File: src/rtl/fetch_pkg.sv
// Shared types and helpers for the instruction-fetch slice.
package fetch_pkg;

  localparam int INSTR_BYTES           = 4;
  localparam int DEFAULT_ADDRESS_WIDTH = 12;

  // One captured fetch: the ROM word together with the PC it was read from.
  typedef struct packed {
    logic [31:0]                      instr;
    logic [DEFAULT_ADDRESS_WIDTH-1:0] pc;
  } fetch_entry_t;

  // Force a byte address onto a word boundary.
  function automatic logic [31:0] align(input logic [31:0] addr);
    return {addr[31:2], 2'b00};
  endfunction

endpackage

File: src/rtl/fetch_ctrl_if.sv
// Fetch-to-decode handshake: queue head plus decode's ready.
interface fetch_ctrl_if #(
  parameter int ADDRESS_WIDTH = fetch_pkg::DEFAULT_ADDRESS_WIDTH
);
  logic                     out_valid;
  logic [31:0]              out_instr;
  logic [ADDRESS_WIDTH-1:0] out_pc;
  logic                     out_ready;

  modport master (output out_valid, out_instr, out_pc, input out_ready);
  modport slave  (input out_valid, out_instr, out_pc, output out_ready);
endinterface

File: src/rtl/fetch_fifo.sv
// Small synchronous FIFO with flush. Pointers carry one extra wrap bit so
// full and empty are distinguishable; the head is read through the
// registered read pointer so it holds steady until popped.
module fetch_fifo #(
  parameter int WIDTH = 44,
  parameter int DEPTH = 2
) (
  input  logic                   clk,
  input  logic                   rst_n,
  input  logic                   push,
  input  logic                   pop,
  input  logic                   flush,
  input  logic [WIDTH-1:0]       din,
  output logic [WIDTH-1:0]       head,
  output logic [$clog2(DEPTH):0] count,
  output logic                   full
);
  localparam int IW = $clog2(DEPTH);
  localparam int PW = IW + 1;

  logic [PW-1:0]    wr_ptr_q, wr_ptr_d;
  logic [PW-1:0]    rd_ptr_q, rd_ptr_d;
  logic [WIDTH-1:0] mem_q [DEPTH];

  // Pointer next-state: flush empties the queue and wins over push/pop.
  always_comb begin
    wr_ptr_d = wr_ptr_q;
    rd_ptr_d = rd_ptr_q;
    if (flush) begin
      wr_ptr_d = '0;
      rd_ptr_d = '0;
    end else begin
      if (push) wr_ptr_d = wr_ptr_q + PW'(1);
      if (pop)  rd_ptr_d = rd_ptr_q + PW'(1);
    end
  end

  // Pointer registers.
  always_ff @(posedge clk or negedge rst_n) begin
    if (!rst_n) begin
      wr_ptr_q <= '0;
      rd_ptr_q <= '0;
    end else begin
      wr_ptr_q <= wr_ptr_d;
      rd_ptr_q <= rd_ptr_d;
    end
  end

  // Entry storage; cleared on reset so the idle head reads as zero.
  always_ff @(posedge clk or negedge rst_n) begin
    if (!rst_n) begin
      for (int i = 0; i < DEPTH; i++) mem_q[i] <= '0;
    end else if (push && !flush) begin
      mem_q[wr_ptr_q[IW-1:0]] <= din;
    end
  end

  assign count = wr_ptr_q - rd_ptr_q;
  assign full  = (count == PW'(DEPTH));
  assign head  = mem_q[rd_ptr_q[IW-1:0]];

endmodule

File: src/rtl/fetch_ctrl.sv
// Instruction-fetch sequencer: owns the fetch PC, reads the combinational
// ROM, queues {instr, pc} pairs and hands them to decode; redirects flush
// the queue and restart fetch at the word-aligned target.
module fetch_ctrl
  import fetch_pkg::*;
#(
  parameter int ADDRESS_WIDTH = DEFAULT_ADDRESS_WIDTH,
  parameter int RESET_PC      = 0,
  parameter int FIFO_DEPTH    = 2
) (
  input  logic                     clk,
  input  logic                     rst_n,
  output logic [ADDRESS_WIDTH-1:0] rom_addr,
  input  logic [31:0]              rom_instr,
  input  logic                     halt,
  input  logic                     redirect_valid,
  input  logic [ADDRESS_WIDTH-1:0] redirect_pc,
  fetch_ctrl_if.master             dec,
  output logic                     misalign_err
);
  localparam int CW = $clog2(FIFO_DEPTH) + 1;
  localparam int EW = 32 + ADDRESS_WIDTH;

  logic [ADDRESS_WIDTH-1:0] fetch_pc_q, fetch_pc_d;
  logic                     misalign_q, misalign_d;
  logic                     push, pop, fifo_full;
  logic [CW-1:0]            fifo_count;
  logic [EW-1:0]            fifo_head;

  // A full queue can still accept when its head leaves in the same cycle.
  assign pop  = dec.out_valid && dec.out_ready;
  assign push = !halt && !redirect_valid && (!fifo_full || pop);

  // PC / misalign next-state: redirect overrides sequential advance.
  always_comb begin
    fetch_pc_d = fetch_pc_q;
    misalign_d = 1'b0;
    if (redirect_valid) begin
      fetch_pc_d = ADDRESS_WIDTH'(align(32'(redirect_pc)));
      misalign_d = |redirect_pc[1:0];
    end else if (push) begin
      fetch_pc_d = fetch_pc_q + ADDRESS_WIDTH'(INSTR_BYTES);
    end
  end

  // PC and misalign-flag registers.
  always_ff @(posedge clk or negedge rst_n) begin
    if (!rst_n) begin
      fetch_pc_q <= ADDRESS_WIDTH'(RESET_PC);
      misalign_q <= 1'b0;
    end else begin
      fetch_pc_q <= fetch_pc_d;
      misalign_q <= misalign_d;
    end
  end

  fetch_fifo #(
    .WIDTH (EW),
    .DEPTH (FIFO_DEPTH)
  ) u_fifo (
    .clk   (clk),
    .rst_n (rst_n),
    .push  (push),
    .pop   (pop),
    .flush (redirect_valid),
    .din   ({rom_instr, fetch_pc_q}),
    .head  (fifo_head),
    .count (fifo_count),
    .full  (fifo_full)
  );

  assign rom_addr      = fetch_pc_q;
  assign misalign_err  = misalign_q;
  assign dec.out_valid = (fifo_count != '0);
  assign dec.out_instr = fifo_head[EW-1:ADDRESS_WIDTH];
  assign dec.out_pc    = fifo_head[ADDRESS_WIDTH-1:0];

endmodule

File: src/flat_wrapper.sv
// flat-port wrapper written by rule: the top's interface ports become plain ports
module fetch_ctrl_flat import fetch_pkg::*;
#(
  parameter int ADDRESS_WIDTH = DEFAULT_ADDRESS_WIDTH,
  parameter int RESET_PC      = 0,
  parameter int FIFO_DEPTH    = 2
)
  (clk, rst_n, rom_addr, rom_instr, halt, redirect_valid, redirect_pc, misalign_err, dec_out_valid, dec_out_instr, dec_out_pc, dec_out_ready);
  fetch_ctrl_if #(.ADDRESS_WIDTH(ADDRESS_WIDTH)) dec_i ();
  input  logic clk;
  input  logic rst_n;
  output logic [ADDRESS_WIDTH-1:0] rom_addr;
  input  logic [31:0] rom_instr;
  input  logic halt;
  input  logic redirect_valid;
  input  logic [ADDRESS_WIDTH-1:0] redirect_pc;
  output logic misalign_err;
  output wire logic [$bits(dec_i.out_valid)-1:0] dec_out_valid;
  output wire logic [$bits(dec_i.out_instr)-1:0] dec_out_instr;
  output wire logic [$bits(dec_i.out_pc)-1:0] dec_out_pc;
  input wire logic [$bits(dec_i.out_ready)-1:0] dec_out_ready;
  assign dec_out_valid = dec_i.out_valid;
  assign dec_out_instr = dec_i.out_instr;
  assign dec_out_pc = dec_i.out_pc;
  assign dec_i.out_ready = dec_out_ready;
  fetch_ctrl #(.ADDRESS_WIDTH(ADDRESS_WIDTH), .RESET_PC(RESET_PC), .FIFO_DEPTH(FIFO_DEPTH)) u_core (.clk(clk), .rst_n(rst_n), .rom_addr(rom_addr), .rom_instr(rom_instr), .halt(halt), .redirect_valid(redirect_valid), .redirect_pc(redirect_pc), .dec(dec_i), .misalign_err(misalign_err));
endmodule
File: config.mk
export PLATFORM = ihp-sg13g2
export DESIGN_NAME = fetch_ctrl_flat
export DESIGN_NICKNAME = d
export VERILOG_FILES = /design/src/rtl/fetch_pkg.sv /design/src/rtl/fetch_ctrl_if.sv /design/src/rtl/fetch_fifo.sv /design/src/rtl/fetch_ctrl.sv /design/src/flat_wrapper.sv
export SDC_FILE = /design/constraint.sdc
export NUM_CORES = 1
export LEC_CHECK = 0
export ABC_AREA = 1
export BUFFER_PORTS_ARGS = -buffer_cell sg13g2_buf_2
export CORE_ASPECT_RATIO = 1.1
export CORE_MARGIN = 24
export CORE_UTILIZATION = 54
export CTS_CLUSTER_DIAMETER = 50
export DETAILED_ROUTE_END_ITERATION = 6
export PLACE_DENSITY = 0.81
export SLEW_MARGIN = 20
export SYNTH_ARGS = -nofsm -noshare
export SYNTH_HDL_FRONTEND = slang
export SYNTH_SLANG_ARGS = --single-unit
File: constraint.sdc
create_clock -name clk -period 1.8 [get_ports clk]
set_clock_uncertainty 0.2 [all_clocks]
set_input_delay 0.45 -clock clk [delete_from_list [all_inputs] [get_ports clk]]
set_output_delay 0.45 -clock clk [all_outputs]
set_load 0.03 [all_outputs]
### After elaboration in Yosys (flattened, before gate mapping)

Index checks and enable logic that the tools add are counted.

* reduce and logical (&&, ||, !) cells: 13
* add/subtract/negate cells: 4
* bitwise logic cells: 2
* equal/unequal tests: 1
* muxes and demuxes: 13
* magnitude comparators: 3

Operators with widths (number)
* $mux 44: 4
* $bwmux 88: 1
* $demux 44 s1: 1
* $mux 12: 2
* $add 12x3->12 const B: 1
* $mux 2: 4
* $reduce_bool 2->1: 3
* $logic_and 1x1->1: 5
* $add 2x1->2 const B: 2
* $ge 2x2->1 const B: 2
* $not 1->2: 2
* $logic_not 1->1: 3
* $eq 2x2->1 const B: 1
* $lt 2x1->1 const B: 1
* $reduce_or 2->1: 1
* $sub 2x2->2: 1
* $logic_or 1x1->1: 1
* $mux 1: 1

* logic and storage cells: 42
* output and inout port bits: 58
* bits of input ports: 49
* flip-flop bits (word level): 105

### Depth between registers and ports, before layout

* word-level depth: 7
* gate-level depth with buffers: 10
* gate-level depth less buffers: 8

### Cells and area by module

Synthesis repeated with hierarchy kept, for this count alone.

* cells, all modules: 543
* area, all modules: 9405.6 um2

Modules (own cells, without submodules)
* fetch_fifo: cells each 462, instances 1, sequential area each 4507.0 um2, area each 8255.5 um2
* fetch_ctrl: cells each 81, instances 1, sequential area each 538.9 um2, area each 1150.1 um2

### Worst setup path after synthesis

Ideal clock, no wire load.

* path kind: register to output
* start: register u_core.u_fifo.rd_ptr_q[0]
* end: output port dec_out_instr[0]
* buffers on the path: 2
* arrival time: 0.729 ns
* cell stages (with the launch flop): 4
* setup slack: 0.421 ns
* required time: 1.150 ns
* path through: dfrbpq_1 -> buf_8 -> buf_1 -> mux2_1

* word-level cells in the longest chain between the ends: 4

Ends and longest elaborated chain
* start, declared: RTL line fetch_fifo.sv:22 `logic [PW-1:0] rd_ptr_q, rd_ptr_d;`
* start signal, assigned: RTL line fetch_fifo.sv:45 `rd_ptr_q <= rd_ptr_d;`
* $not 1->2 (not written as such): RTL line fetch_fifo.sv:60 `assign head = mem_q[rd_ptr_q[IW-1:0]];`
* $mux 44 (not written as such) (3 in a row): RTL line fetch_fifo.sv:60
* end, declared: RTL line flat_wrapper.sv:19 `output wire logic [$bits(dec_i.out_instr)-1:0] dec_out_instr;`

No other way between the ends. The select of a mux whose other input is x is not followed.

### Worst setup path in the final report

* start: register u_core.u_fifo.rd_ptr_q[0]
* end: output port dec_out_instr[28]

The elaborated chain is that of the path after synthesis.

==> flow_metrics.py <==
metrics = {
    "placement": {
        "placed_cell_area_um2": 9400,
        "dp_hpwl_um": 12600,
        "gp_routability_congestion": 0.521,
        "dp_slack_ns": 0.111,
        "dp.cells": 593,
        "portBuffers": 102,
    },
    "global_routing": {
        "first_global_vias": 3786,
        "grt_start_max_net_pins": 17,
        "grt_pass1_wl_um": 25100,
        "initial_antenna_violation_count": 0,
        "overflow": 0,
        "track_usage_pct": 7.60,
    },
    "sta": {
        "final_max_slew_viol_count": 0,
        "slew_headroom_pct": 90.9,
        "min_period_ns": 1.71,
        "setup_viol": 0,
        "max_clock_freq_ghz": 0.585,
        "hold_viol": 0,
        "fin_crit_sh_pct": 95.0,
        "worstMarginPinSlew_ns": 0.228,
        "worst_slack_ns": 0.0905,
        "number_of_max_fanout_violations_in_the_final_report": 1,
    },
    "layout": {
        "multi_input_comb_area_um2": 2770,
        "insertedDiodeCount": 0,
        "layout.cells.non_filler": 623,
        "area_delta_synth_final_pct": 22.2,
        "layout_utilization_pct": 68.2,
        "nNetsFinal": 661,
        "design_area_um2": 9960,
        "most-common-layout-cells": "sg13g2_buf_2 (109), sg13g2_dfrbpq_1 (98), sg13g2_inv_1 (60), sg13g2_nand2_1 (56), sg13g2_nor2_1 (51)",
        "drive_gt1_share_pct": 24.2,
        "final-seq-area_um2": 4850,
        "layout.cells.most_common": "sg13g2_buf_2",
        "num-fill-cells": 698,
    },
    "synthesis": {
        "synth.top_cells.by_area": "sg13g2_dfrbpq_1 (60%), sg13g2_mux2_1 (9.4%), sg13g2_o21ai_1 (5.2%), sg13g2_a21oi_1 (5.1%), sg13g2_nand2_1 (5.0%)",
        "syn_avg_cell_area_um2": 17.9,
        "synth-seq-area-share_pct": 59.5,
        "syn_area_um2": 8150,
        "ys_seq_elements": 99,
        "yosys_warnings": 1,
        "yosys.cell_types.count": 26,
        "synth_area_leader_cell": "sg13g2_dfrbpq_1",
        "synthesis.instances": 454,
        "yosys.area.top_type_share_pct": 59.5,
    },
    "job": {
        "max_cap_violations": 0,
    },
    "route": {
        "routed.top_layer": "Metal4",
        "totalWireLength_um": 16000,
        "length_of_routed_wiring_on_metal2_um": 8860,
        "post_drt_antenna_nets": 0,
        "metal4_wirelength_um": 475,
        "drt_first_pass_iters": 4,
        "route.metal3.wl_um": 6620,
        "drt_iter0_drc": 232,
        "vias_per_cell": 5.82,
        "wl_per_cell_um": 25.6,
        "total_via_count_after_detailed_routing": 3628,
        "number_of_remaining_drc_errors": 0,
    },
    "hold_path": {
        "hold_path.class": "input port to flop",
        "worstHoldStart": "redirect_valid",
    },
    "clock_tree": {
        "cts.reportedPaths.clkPinSlew_ns": 0.04,
        "clock_tree.root_cell": "sg13g2_buf_4",
        "tritoncts_clock_tree": "done",
        "numCtsBuffers": 17,
        "clock_latency_ns": 0.33,
        "clock-sinks": 99,
        "clock_path_buffers": 2,
        "cts_setup_buffers": 0,
        "htreeDepth": 4,
    },
    "die": {
        "die_area_um2": 29200,
        "tap-cell-count": 0,
        "chipHeight_um": 177,
        "die_w_um": 165,
        "core-area_um2": 14600,
        "ioPinCount": 107,
        "initial_core_utilization_pct": 55.8,
        "rows": 33,
    },
    "critical_path": {
        "worstPathBufferInverterCount": 3,
        "crit_slowest_cell": "sg13g2_dfrbpq_2",
        "startpoint_of_the_most_critical_setup_path": "u_core.u_fifo.rd_ptr_q[0]",
        "worst_path_largest_cell_delay_ns": 0.22,
        "worstSetupEndpointType": "output port",
        "worstSetupStartpointType": "flop",
        "critical_path.max_fanout": 8,
        "cp.required_ns": 1.15,
        "worst-setup-path-type": "flop to output port",
        "worst_path_dominant_cell_family": "buffers and inverters",
        "r2r_start": "u_core.u_fifo.wr_ptr_q[0]",
        "worst_ep_arrival_time_ns": 1.06,
        "crit_path_cell_trace": "buf_8 > buf_4 > mux2_1 > buf_2",
    },
    "status": {
        "run_status": "complete, but fails checks",
        "violations": "max-fanout violations",
    },
    "power_and_ir_drop": {
        "p_leak_nw": 357,
        "totalPowerFinal_mw": 8.17,
        "irDropWorstVdd_uv": 15700,
        "power-per-cell-area_nw_per_um2": 820,
    },
}
[power by group]
group	switching, mW	internal (mW)
registers	0.312	4.14
logic	1.41	1.08
clock network	0.540	0.692
[stage by stage]
step	TNS, ns	hold slack [ns]
2_1_floorplan	0	0.0675
3_3_place_gp	0	0.0770
3_5_place_dp	0	0.0821
4_1_cts	-0.0482	0.0693
5_1_grt	-0.000937	0.0410
6_report	0	0.0824
[registers in the layout, indices dropped and copies added (netlist names)]
name	flops
u_core.u_fifo.mem_q	84
u_core.rom_addr	10
u_core.u_fifo.rd_ptr_q	2
u_core.u_fifo.wr_ptr_q	2
u_core.misalign_err	1
[path summary, 6_finish.rpt]
| path | slack, ns | cells past startpoint | end |
|---|---|---|---|
| worst max-delay path | 0.09 | 4 | dec_out_instr[28] |
| worst min-delay path | 0.08 | 2 | u_core.u_fifo.rd_ptr_q[1] |
| worst max register to register | 0.30 | 8 | u_core.u_fifo.mem_q[49] |
| worst min register to register | 0.09 | 2 | u_core.u_fifo.mem_q[23] |
| max in group asynchronous | 0.79 | 3 | u_core.u_fifo.mem_q[72] |
| min in group asynchronous | 0.14 | 1 | u_core.u_fifo.mem_q[37] |
[final cells by class]
class | count | area share [%]
sequential | 99 | 48.7
clock inverter | 13 | 0.711
inverter | 49 | 2.75
tie | 4 | 0.291
timing repair buffer | 164 | 15.8
clock buffer | 17 | 3.94
multi-input combinational | 277 | 27.8
[Yosys cell counts, drive strengths merged]
| cell | number |
|---|---|
| dfrbpq | 99 |
| nand2 | 59 |
| nor2 | 53 |
| inv | 49 |
| o21ai | 47 |
| a21oi | 46 |
| mux2 | 42 |
| buf | 28 |
| a22oi | 7 |
| nand3 | 6 |
| nor3 | 6 |
| nand3b | 3 |
| xnor2 | 3 |
| nand2b | 2 |
| a21o | 1 |
| nor2b | 1 |
| tielo | 1 |
| xor2 | 1 |
[kinds of logic (layout without fill, tap and decap cells)]
kind of cell | after synthesis | in the layout | synth area share (%)
muxes | 42 | 42 | 9.35
buffers and inverters | 77 | 243 | 6.37
other | 1 | 4 | 0.0891
xor gates and xnor gates | 4 | 4 | 0.713
AOI/OAI and AO/OA | 101 | 101 | 11.4
DFF | 99 | 99 | 59.5
and+or+nand+nor | 130 | 130 | 12.5
[per-layer routing]
metal	GRT usage [%]	vias to the layer above
Metal1	-	1895
Metal2	20.1	1650
Metal3	11.3	83
Metal5	0	-
Metal4	0	0
[worst register-to-register path, stage by stage (launching register included)]
cell             delay [ns]
sg13g2_dfrbpq_1        0.23
sg13g2_xnor2_1         0.14
sg13g2_nand3b_1        0.07
sg13g2_nand2_2         0.11
sg13g2_nor2_2          0.22
sg13g2_buf_2           0.19
sg13g2_buf_1           0.10
sg13g2_nor2_1          0.04
sg13g2_a21oi_1         0.07
[what timing repair did]
| action | CTS | global route |
|---|---|---|
| setup endpoints to repair | 32 | 32 |
| hold buffers | 0 | 0 |
| cloned | 0 | 0 |
| resized for setup | 8 | 9 |
Note: power is estimated with default switching activity, not from simulation.
